## src/rtl/mvau_inp_pingpong_buf.sv

```systemverilog
`default_nettype none
// ============================================================================
// Module   : mvau_inp_pingpong_buf
// Purpose  : Double-buffered input activation buffer for the MVAU datapath.
//            Accepts one vector of SF words per bank over a valid/ready
//            stream and replays it NF times (one pass per neuron fold) while
//            the other bank fills with the next vector.
// Ports    : clk          - main clock, all state on rising edge
//            rst          - synchronous active-high reset
//            in_v         - input word valid
//            in_rdy       - buffer can accept a word (write bank not full)
//            in_data      - input activation word (TI bits)
//            out_v        - output word valid
//            out_rdy      - consumer accepts output word
//            out_data     - registered output word (TI bits)
//            out_sf_last  - out_data is word SF-1 of the current pass
//            out_nf_last  - out_data is the last word of the last pass
// Revision : 1.0 - initial release
// ============================================================================
module mvau_inp_pingpong_buf #(
    parameter int SIMD  = 2,
    parameter int TSRCI = 4,
    parameter int SF    = 8,
    parameter int NF    = 4,
    localparam int TI       = SIMD * TSRCI,
    localparam int BUF_ADDR = (SF > 1) ? $clog2(SF) : 1
) (
    input  logic          clk,
    input  logic          rst,
    input  logic          in_v,
    output logic          in_rdy,
    input  logic [TI-1:0] in_data,
    output logic          out_v,
    input  logic          out_rdy,
    output logic [TI-1:0] out_data,
    output logic          out_sf_last,
    output logic          out_nf_last
);

    localparam int                   c_NF_W    = (NF > 1) ? $clog2(NF) : 1;
    localparam logic [BUF_ADDR-1:0]  c_SF_LAST = BUF_ADDR'(SF - 1);
    localparam logic [c_NF_W-1:0]    c_NF_LAST = c_NF_W'(NF - 1);

    // Two banks of SF words each; contents are never reset.
    logic [TI-1:0]       r_mem [2][SF];

    logic [1:0]          r_full;
    logic                r_wb;
    logic                r_rb;
    logic [BUF_ADDR-1:0] r_wa;
    logic [BUF_ADDR-1:0] r_sf_cnt;
    logic [c_NF_W-1:0]   r_nf_cnt;

    logic                r_out_v;
    logic [TI-1:0]       r_out_data;
    logic                r_out_sf_last;
    logic                r_out_nf_last;

    logic                w_in_hs;
    logic                w_load;
    logic                w_sf_end;
    logic                w_nf_end;

    assign in_rdy   = !r_full[r_wb];
    assign w_in_hs  = in_v && in_rdy;
    // The output register refills whenever it is empty or being drained.
    assign w_load   = r_full[r_rb] && (!r_out_v || out_rdy);
    assign w_sf_end = (r_sf_cnt == c_SF_LAST);
    assign w_nf_end = (r_nf_cnt == c_NF_LAST);

    always_ff @(posedge clk) begin
        if (w_in_hs) begin
            r_mem[r_wb][r_wa] <= in_data;
        end
    end

    // Writer and reader only ever touch r_full bits of different banks in the
    // same cycle (writer needs full=0, reader needs full=1), so the set and
    // the clear below never conflict.
    always_ff @(posedge clk) begin
        if (rst) begin
            r_full   <= 2'b00;
            r_wb     <= 1'b0;
            r_rb     <= 1'b0;
            r_wa     <= '0;
            r_sf_cnt <= '0;
            r_nf_cnt <= '0;
        end else begin
            if (w_in_hs) begin
                if (r_wa == c_SF_LAST) begin
                    r_wa         <= '0;
                    r_full[r_wb] <= 1'b1;
                    r_wb         <= ~r_wb;
                end else begin
                    r_wa <= r_wa + 1'b1;
                end
            end
            if (w_load) begin
                if (w_sf_end) begin
                    r_sf_cnt <= '0;
                    if (w_nf_end) begin
                        r_nf_cnt     <= '0;
                        r_full[r_rb] <= 1'b0;
                        r_rb         <= ~r_rb;
                    end else begin
                        r_nf_cnt <= r_nf_cnt + 1'b1;
                    end
                end else begin
                    r_sf_cnt <= r_sf_cnt + 1'b1;
                end
            end
        end
    end

    // Output register: data and flags are only updated on a load, so they
    // stay frozen while the consumer stalls.
    always_ff @(posedge clk) begin
        if (rst) begin
            r_out_v       <= 1'b0;
            r_out_data    <= '0;
            r_out_sf_last <= 1'b0;
            r_out_nf_last <= 1'b0;
        end else if (w_load) begin
            r_out_v       <= 1'b1;
            r_out_data    <= r_mem[r_rb][r_sf_cnt];
            r_out_sf_last <= w_sf_end;
            r_out_nf_last <= w_sf_end && w_nf_end;
        end else if (r_out_v && out_rdy) begin
            r_out_v <= 1'b0;
        end
    end

    assign out_v       = r_out_v;
    assign out_data    = r_out_data;
    assign out_sf_last = r_out_sf_last;
    assign out_nf_last = r_out_nf_last;

endmodule
`default_nettype wire

```

## config.mk

```make
export PLATFORM = asap7
export DESIGN_NAME = mvau_inp_pingpong_buf
export DESIGN_NICKNAME = d
export VERILOG_FILES = /design/src/rtl/mvau_inp_pingpong_buf.sv
export SDC_FILE = /design/constraint.sdc
export NUM_CORES = 1
export LEC_CHECK = 0
export ABC_AREA = 1
export BUFFER_PORTS_ARGS = -buffer_cell BUFx2_ASAP7_75t_R
export CORE_MARGIN = 2
export CORE_UTILIZATION = 35
export CORNER = BC
export DETAILED_ROUTE_END_ITERATION = 7
export PLACE_DENSITY_LB_ADDON = 0.08
export SLEW_MARGIN = 0
export SYNTH_ARGS = -nofsm -noshare
export SYNTH_HDL_FRONTEND = slang
export SYNTH_SLANG_ARGS = --single-unit
```

## constraint.sdc

```tcl
# times in ps, capacitances in fF
create_clock -name clk -period 235 [get_ports clk]
set_clock_uncertainty 15 [all_clocks]
set_input_delay 47 -clock clk [delete_from_list [all_inputs] [get_ports clk]]
set_output_delay 47 -clock clk [all_outputs]
set_load 3 [all_outputs]
```

==> results.py, run 1 <==
metrics = {
    "worst_setup_path": {
        "startpoint": "r_wb$_SDFFE_PP0P_",
        "end_kind": "output pin",
        "rr_startpoint": "r_wb$_SDFFE_PP0P_",
        "required_ps": 173,
        "arrival_ps": 168,
        "worst-r2r-setup-slack_ps": 8,
        "worst-r2r-cell-count": 8,
        "timing.rr.end": "r_mem[1][35]$_DFFE_PP_",
        "crit_path_end": "in_rdy",
        "cp-start-kind": "flop",
        "worstSetupPathType": "reg -> out",
        "crit_fanout": 4,
    },
    "outcome": {
        "outcome": "complete, no violations",
    },
    "place": {
        "gp_congestion": 0.536,
        "hpwl_mm": 1.72,
        "dp_cells": 1040,
        "pre_cts_slack_ps": -1.05,
        "port_buffers": 23,
    },
    "timing": {
        "setup-violations-final": 0,
        "max_freq_ghz": 4.34,
        "worst_pin_slew_ps": 170,
        "hold_viol": 0,
        "setup_slack_ps": 4.69,
        "slew-limit-headroom_pct": 46.9,
        "min_period_ps": 230,
        "finalCritPeriodShare_pct": 98.0,
        "maxSlewViolCount": 0,
        "rsz0062_at_grt": "yes",
    },
    "yosys": {
        "yosys.area.top_type": "DFFHQNx1",
        "yosys_warnings": 1,
        "yosysUniqueCellTypes": 26,
        "synth_fp_nets": 947,
        "ys_async_sr_fraction_pct": 0,
        "synthFlopType": "DFFHQNx1",
        "avgSynthCellArea_um2": 0.135,
        "synthTopCellsByCount": "DFFHQNx1, NOR2x1, AOI21x1",
        "yosysMostFrequentCell": "DFFHQNx1",
        "netlist_area_um2": 126,
        "synth_top_area_share_pct": 35.1,
        "ys_seq_area_share_pct": 35.1,
        "ys_top_cells_by_area": "DFFHQNx1, NOR3x1, AOI21x1",
        "synth_cells": 935,
        "ys_ff_latch": 152,
    },
    "floorplan": {
        "die_w_um": 23.0,
        "fp.coreArea_um2": 353,
        "dieArea_um2": 529,
        "rows": 69,
        "io_pins": 24,
        "die_h_um": 23.0,
        "start_util_pct": 35.8,
    },
    "cells_and_area": {
        "fillers": 1665,
        "drive_above_1_share_pct": 26.6,
        "instances_no_fill": 1079,
        "multi_input_area_um2": 72.5,
        "syn2layout_area_growth_pct": 7.81,
        "seq_area_um2": 44.4,
        "antennaDiodeCount": 0,
        "layout.nets": 941,
    },
    "global_routing": {
        "grt_pass1_wl_mm": 4.18,
        "grt_max_degree": 77,
        "grt_pass1_vias": 7521,
        "grt_util_all_layers_pct": 6.27,
        "top_usage_layer": "M2",
        "m4_usage_pct": 1.38,
        "grt_use_m3_pct": 12.8,
        "grt-ovfl-total": 0,
        "grt.m2_usage_pct": 14.8,
    },
    "power_and_ir_drop": {
        "power.total_uw": 2480,
        "peakVddDrop_mv": 5.84,
        "p_per_area_nw_per_um2": 18200,
        "leakage_uw": 0.0848,
    },
    "route": {
        "drtIter0Drc": 77,
        "drc": 0,
        "wl_mm": 2.71,
        "wl_m3_mm": 1.35,
        "post_drt_wl_per_cell_um": 2.51,
        "wl_m4_um": 107,
        "ant_nets": 0,
        "firstDrtPassIters": 3,
        "routed-via-count": 7846,
        "m2_length_mm": 1.21,
        "via_per_inst": 7.27,
    },
    "clocking": {
        "cts_buffer_depth": 2,
        "cts.reportedPaths.clkPinSlew_ps": 12,
        "cts.sinks": 152,
        "cts_buffers": 17,
        "tritoncts": "built",
        "clk_latency_ps": 64,
        "htreeDepth": 4,
        "root_buffer": "BUFx4",
    },
    "min_path": {
        "hold_class": "in -> reg",
    },
    "job": {
        "maxCapViolCount": 0,
    },
}
[layer usage]
metal | share of wire, % | vias up
M5 | 1.7 | 0
M3 | 50 | 196
M6 | 0 | 0
M4 | 4.0 | 39
M7 | 0 | -
M1 | - | 3113
M2 | 45 | 4498
[timing repair]
action                     CTS  global route
setup buffers                2             0
pin swaps                    0             9
gates cloned                 0             1
hold endpoints to repair     4             0
gates resized for setup      2             4
setup endpoints to repair    8            43
hold buffers                 5             0
[cells by family after synthesis]
| kind of cell | Yosys count | share of synthesized area (%) |
|---|---|---|
| compound gates | 322 | 27.6 |
| buf+inv | 137 | 7.62 |
| simple gates | 323 | 29.6 |
| xor+xnor | 1 | 0.127 |
| flops | 152 | 35.1 |
[cells in the final DEF, fill, tap and decap left out, types with 18 or more instances in the layout]
cell type,count
AND2x2,18
AO21x1,34
AOI21x1,132
BUFx2,30
BUFx3,26
DFFHQNx1,150
INVx1,37
NAND2x1,38
NOR2x1,134
NOR3x1,113
OA21x2,114
OAI21x1,42
[sequential cells by signal, indices dropped and copies added (netlist names), named ones only]
name	cells
r_nf_cnt	2
out_nf_last	1
out_sf_last	1
r_wa	3
out_v	1
r_mem	128
out_data	8
r_full	2
r_rb	1
r_sf_cnt	3
r_wb	1
[worst min-delay path by stage]
stage	start	endpoint	depth (start not counted)
floorplan	r_mem[1][0]$_DFFE_PP_	r_mem[1][0]$_DFFE_PP_	1
global placement	r_mem[1][4]$_DFFE_PP_	r_mem[1][4]$_DFFE_PP_	1
detailed placement	r_mem[1][7]$_DFFE_PP_	r_mem[1][7]$_DFFE_PP_	1
CTS	in_data[7]	r_mem[0][7]$_DFFE_PP_	3
global route	in_data[4]	r_mem[0][4]$_DFFE_PP_	3
finish	rst	out_nf_last$_SDFFE_PP0P_	4
[report_power, final]
part,total (µW),switching (µW),internal [µW]
Clock,1050,394,653
Sequential,1140,50.4,1090
Combinational,286,149,137
[stage by stage]
stage	setup TNS [ps]	instance area (µm²)	utilization (%)	hold WS, ps
6_report	0	136	38.6	10.8
5_1_grt	-3.67	136	38.6	9.02
4_1_cts	-3.45	136	38.5	4.42
3_5_place_dp	-1.99	130	36.7	20.6
3_3_place_gp	0	130	36.7	20.4
2_1_floorplan	0	126	-	19.4
[worst max-delay path: stages (launching register included)]
cell	delay [ps]
DFFHQNx3	57
INVx4	10
NAND2x2	8
NAND2x1	12
BUFx3	17
[area by class of cell]
cell class / count / area share, %
Tap cell: 138 / 2.95
Inverter: 40 / 1.34
Multi-Input combinational cell: 646 / 53.2
Sequential cell: 152 / 32.5
Timing Repair Buffer: 72 / 5.74
Clock buffer: 28 / 4.04
Clock inverter: 3 / 0.160
Note: power is estimated with default switching activity, not from simulation.
==> run 2, diff against run 1 <==
Settings changed: BUFFER_PORTS_ARGS -buffer_cell BUFx2_ASAP7_75t_R to -buffer_cell BUFx4_ASAP7_75t_R, MAX_ROUTING_LAYER set to M5.
Clock period 235 ps to 250 ps, I/O delays scaled along.
==> results.py, run 2 (same netlist as run 1, synthesis figures left out) <==
metrics = {
    "outcome": {
        "outcome": "complete, but fails checks",
        "failed_checks": "negative setup slack",
    },
    "worst_setup_path": {
        "arrival_ps": 287,
        "slowest_stage": "DFFHQNx3",
        "cp_cell_sequence": "BUFx10 > OA21x2 > NOR2x1",
        "startpoint": "r_wb$_SDFFE_PP0P_",
        "required_ps": 287,
        "crit_fanout": 74,
        "slowest_delay_ps": 57,
        "crit_family": "flip-flops",
        "rr_startpoint": "r_wb$_SDFFE_PP0P_",
        "worstSetupPathType": "reg -> reg",
        "path_buf_inv": 1,
        "worst-r2r-setup-slack_ps": -0.4,
        "end_kind": "flop",
        "cp-start-kind": "flop",
    },
    "global_routing": {
        "grt_util_all_layers_pct": 8.18,
        "grt_pass1_wl_mm": 4.18,
        "grt-ovfl-total": 0,
        "grt_pass1_vias": 7254,
        "grt_max_degree": 115,
    },
    "route": {
        "drc": 0,
        "wl_m3_mm": 1.30,
        "post_drt_wl_per_cell_um": 2.53,
        "via_per_inst": 7.19,
        "wl_mm": 2.71,
        "wl_m4_um": 105,
        "m2_length_mm": 1.26,
        "drtIter0Drc": 94,
        "firstDrtPassIters": 4,
        "routed-via-count": 7706,
        "ant_nets": 0,
    },
    "clocking": {
        "clk_latency_ps": 65,
        "cts_buffers": 17,
        "htreeDepth": 4,
        "cts.reportedPaths.clkPinSlew_ps": 13,
        "cts_buffer_depth": 2,
        "tritoncts": "built",
        "cts.sinks": 152,
        "root_buffer": "BUFx4",
    },
    "cells_and_area": {
        "syn2layout_area_growth_pct": 8.61,
        "layout.nets": 934,
        "largest_reg_flops": 128,
        "antennaDiodeCount": 0,
        "mostFrequentLayoutCells": "DFFHQNx1, NOR2x1, AOI21x1, OA21x2, NOR3x1",
        "final_common_cell": "DFFHQNx1",
        "drive_above_1_share_pct": 25.9,
        "regMostFlops": "r_mem",
    },
    "floorplan": {
        "start_util_pct": 35.8,
        "dieArea_um2": 529,
        "die_w_um": 23.0,
        "fp.coreArea_um2": 353,
        "die_h_um": 23.0,
        "io_pins": 24,
        "rows": 69,
    },
    "place": {
        "hpwl_mm": 1.66,
        "port_buffers": 23,
        "pre_cts_slack_ps": 15.7,
        "gp_congestion": 0.570,
    },
    "timing": {
        "rsz0062_at_grt": "no",
        "fin_tns_setup_ps": -0.402,
        "finalCritPeriodShare_pct": 100,
        "hold_viol": 0,
        "setup-violations-final": 1,
        "min_period_ps": 250,
        "maxSlewViolCount": 0,
        "slew-limit-headroom_pct": 19.0,
        "worst_pin_slew_ps": 259,
        "setup_slack_ps": -0.402,
        "max_freq_ghz": 3.99,
    },
    "power_and_ir_drop": {
        "p_per_area_nw_per_um2": 18500,
        "peakVddDrop_mv": 7.53,
        "leakage_uw": 0.0856,
    },
    "min_path": {
        "hold_start": "in_data[7]",
        "hold_class": "in -> reg",
    },
    "job": {
        "maxCapViolCount": 0,
    },
}
[run 2: changes by cell type in the layout (fill, tap and decap cells not counted), sizes merged]
cell and delta:
BUF -7
[run 2: repair_timing]
item,4_1_cts,5_1_grt
hold buffers,4,1
endpoints found under the hold margin,6,1
endpoints found under the setup margin,0,15
setup buffers,0,2
resized for setup,0,2
[run 2: power by group]
part           switching [µW]  leakage, µW  internal, µW  total, µW
Clock                     394      0.00704           811       1200
Sequential               47.5       0.0206          1030       1070
Combinational             139       0.0580           129        268
[run 2: path summary, 6_finish.rpt]
| path | to | depth (start not counted) |
|---|---|---|
| worst min-delay path | r_mem[0][7]$_DFFE_PP_ | 3 |
| worst max-delay path | r_mem[1][35]$_DFFE_PP_ | 3 |
| worst max register to register | r_mem[1][35]$_DFFE_PP_ | 3 |
| worst min register to register | r_mem[1][0]$_DFFE_PP_ | 1 |
[run 2: area by class of cell]
type,instances,area [µm²]
fillers,1641,216
well taps,138,4.02
clock buffers,28,7.01
inverters,40,1.82
flip-flops and latches,152,44.4
multi-input cells,646,72.5
repair buffers,65,7.41
clock inverters,3,0.219
[run 2: per-layer routing]
layer	share of wire [%]	track usage (%)	up-vias
M7	0	-	-
M2	47	15.4	4380
M1	-	-	3099
M5	1.8	1.35	0
M3	48	12.3	196
M4	3.9	1.46	31
M6	0	-	0
[run 2: metrics by stage]
step	instance area, µm²	instances	hold slack [ps]	utilization [%]	power, µW
6_report	137	1072	7.36	38.9	2550
5_1_grt	137	1072	3.53	38.9	2600
4_1_cts	137	1069	0.446	38.8	2560
3_5_place_dp	129	1034	21.1	36.7	1370
3_3_place_gp	129	1034	20.2	36.7	1370
2_1_floorplan	126	935	19.4	-	1350
[run 2: worst reg2reg max path: stages, from the launching register on]
cell and delay (ps):
DFFHQNx3 57, BUFx10 26, OA21x2 131, NOR2x1 10
==> run 3, diff against run 2 <==
Settings changed: CELL_PAD_IN_SITES_DETAIL_PLACEMENT set to 1, CELL_PAD_IN_SITES_GLOBAL_PLACEMENT set to 1, REMOVE_ABC_BUFFERS set to 1.
==> results.py, run 3 (same netlist as run 1, synthesis figures left out) <==
metrics = {
    "route": {
        "drtIter0Drc": 112,
        "post_drt_wl_per_cell_um": 2.60,
        "firstDrtPassIters": 3,
        "routed-via-count": 7897,
        "ant_nets": 0,
        "drc": 0,
        "wl_mm": 2.78,
        "via_per_inst": 7.39,
    },
    "timing": {
        "slew-limit-headroom_pct": 54.5,
        "rsz0062_at_grt": "no",
        "max_freq_ghz": 4.17,
        "worst_pin_slew_ps": 146,
        "setup-violations-final": 0,
        "hold_viol": 0,
        "min_period_ps": 240,
        "finalCritPeriodShare_pct": 95.8,
        "maxSlewViolCount": 0,
    },
    "power_and_ir_drop": {
        "comb_power_share_pct": 11.6,
        "p_per_area_nw_per_um2": 17100,
        "p_int_uw": 1750,
        "peakVddDrop_mv": 5.15,
        "power.total_uw": 2310,
        "leakage_uw": 0.0819,
        "power_switching_uw": 556,
        "pwr-share-clk_pct": 41.8,
        "swShare_pct": 24.1,
        "p_seq_share_pct": 46.6,
    },
    "worst_setup_path": {
        "crit_fanout": 18,
        "slowest_stage": "DFFHQNx3",
        "cpMostUsedCell": "AOI21x1",
        "cp-start-kind": "flop",
        "worstSetupPathType": "reg -> reg",
        "worst-r2r-setup-slack_ps": 10,
        "path_buf_inv": 1,
        "slowest_delay_ps": 58,
        "arrival_ps": 275,
        "required_ps": 285,
        "end_kind": "flop",
        "crit_family": "simple AND/OR/NAND/NOR gates",
        "cp_cell_sequence": "NAND2x1 > AOI21x1 > BUFx3 > AND2x4 > NAND2x2 > NOR2x1 > AOI21x1",
    },
    "clocking": {
        "root_buffer": "BUFx4",
        "cts_setup_buffers": 0,
        "cts_buffer_depth": 2,
        "clk_latency_ps": 64,
        "cts.sinks": 152,
        "cts_buffers": 17,
        "htreeDepth": 4,
        "tritoncts": "built",
        "ctsResizeCount": 0,
        "cts.reportedPaths.clkPinSlew_ps": 12,
    },
    "cells_and_area": {
        "syn2layout_area_growth_pct": 6.64,
        "drive_above_1_share_pct": 25.7,
        "layout.nets": 931,
        "final_common_cell": "DFFHQNx1",
        "mostFrequentLayoutCells": "DFFHQNx1, NOR2x1, AOI21x1, OA21x2, NOR3x1",
        "largest_reg_flops": 128,
        "instances_no_fill": 1069,
        "antennaDiodeCount": 0,
        "regMostFlops": "r_mem",
    },
    "floorplan": {
        "start_util_pct": 35.8,
        "io_pins": 24,
        "die_w_um": 23.0,
        "die_h_um": 23.0,
        "rows": 69,
        "dieArea_um2": 529,
        "fp.coreArea_um2": 353,
    },
    "place": {
        "hpwl_mm": 1.77,
        "port_buffers": 23,
        "dp_cells": 1035,
        "gp_congestion": 0.563,
    },
    "global_routing": {
        "grt-ovfl-total": 0,
        "grt_pass1_vias": 7895,
        "grt_pass1_wl_mm": 4.38,
        "grt_util_all_layers_pct": 8.50,
        "grt_max_degree": 63,
    },
    "min_path": {
        "hold_class": "in -> reg",
    },
    "outcome": {
        "outcome": "complete, no violations",
    },
    "job": {
        "maxCapViolCount": 0,
    },
}
run 3: cell count changes in the layout (fill, tap and decap cells not counted), sizes merged:
cell  delta
BUF      -3
run 3: worst reg2reg max path: stages (launching register included):
cell,delay [ps]
DFFHQNx3,58
NAND2x1,21
AOI21x1,10
BUFx3,24
AND2x4,25
NAND2x2,35
NOR2x1,26
AOI21x1,12
run 3: path summary, 6_finish.rpt:
check,start,to,cells after the start
setup / recovery,r_wb$_SDFFE_PP0P_,r_mem[1][7]$_DFFE_PP_,7
hold / removal,in_data[5],r_mem[0][5]$_DFFE_PP_,3
setup reg to reg,r_wb$_SDFFE_PP0P_,r_mem[1][7]$_DFFE_PP_,7
hold reg to reg,r_mem[1][0]$_DFFE_PP_,r_mem[1][0]$_DFFE_PP_,1
run 3: cell type report:
class                           instances  area [µm²]
Clock buffer                           28        5.39
Inverter                               40        1.82
Timing Repair Buffer                   62        6.53
Fill cell                            1948         218
Multi-Input combinational cell        646        72.5
Clock inverter                          3       0.219
Tap cell                              138        4.02
Sequential cell                       152        44.4
run 3: metal layers:
layer | up-vias | routed length (µm) | track usage [%]
M1 | 3093 | - | -
M3 | 174 | 1420 | 13.7
M7 | - | 0 | -
M4 | 31 | 94 | 1.40
M2 | 4599 | 1220 | 15.0
M6 | 0 | 0 | -
M5 | 0 | 40 | 1.38
run 3: timing repair:
action,CTS,global route
hold buffers,3,0
endpoints found under the setup margin,0,0
endpoints found under the hold margin,5,0
run 3: per-stage QoR:
stage / instance area [µm²] / worst slack (ps) / hold slack (ps) / TNS [ps] / util, %
after floorplan: 119 / -607 / 19.3 / -83362 / -
after global placement: 129 / 20.3 / 20.8 / 0 / 36.5
after detailed placement: 129 / 17.2 / 20.9 / 0 / 36.5
after CTS: 135 / 6.74 / 1.95 / 0 / 38.2
after global routing: 135 / 2.55 / 1.47 / 0 / 38.2
final: 135 / 10.5 / 3.71 / 0 / 38.2
run 3: power by group through the flow:
stage | registers, µW | clock network [µW] | logic [µW]
after floorplan | 1100 | 0 | 218
after global placement | 1110 | 0 | 263
after detailed placement | 1110 | 0 | 267
after CTS | 1080 | 983 | 269
after global routing | 1080 | 1010 | 280
final | 1080 | 966 | 267
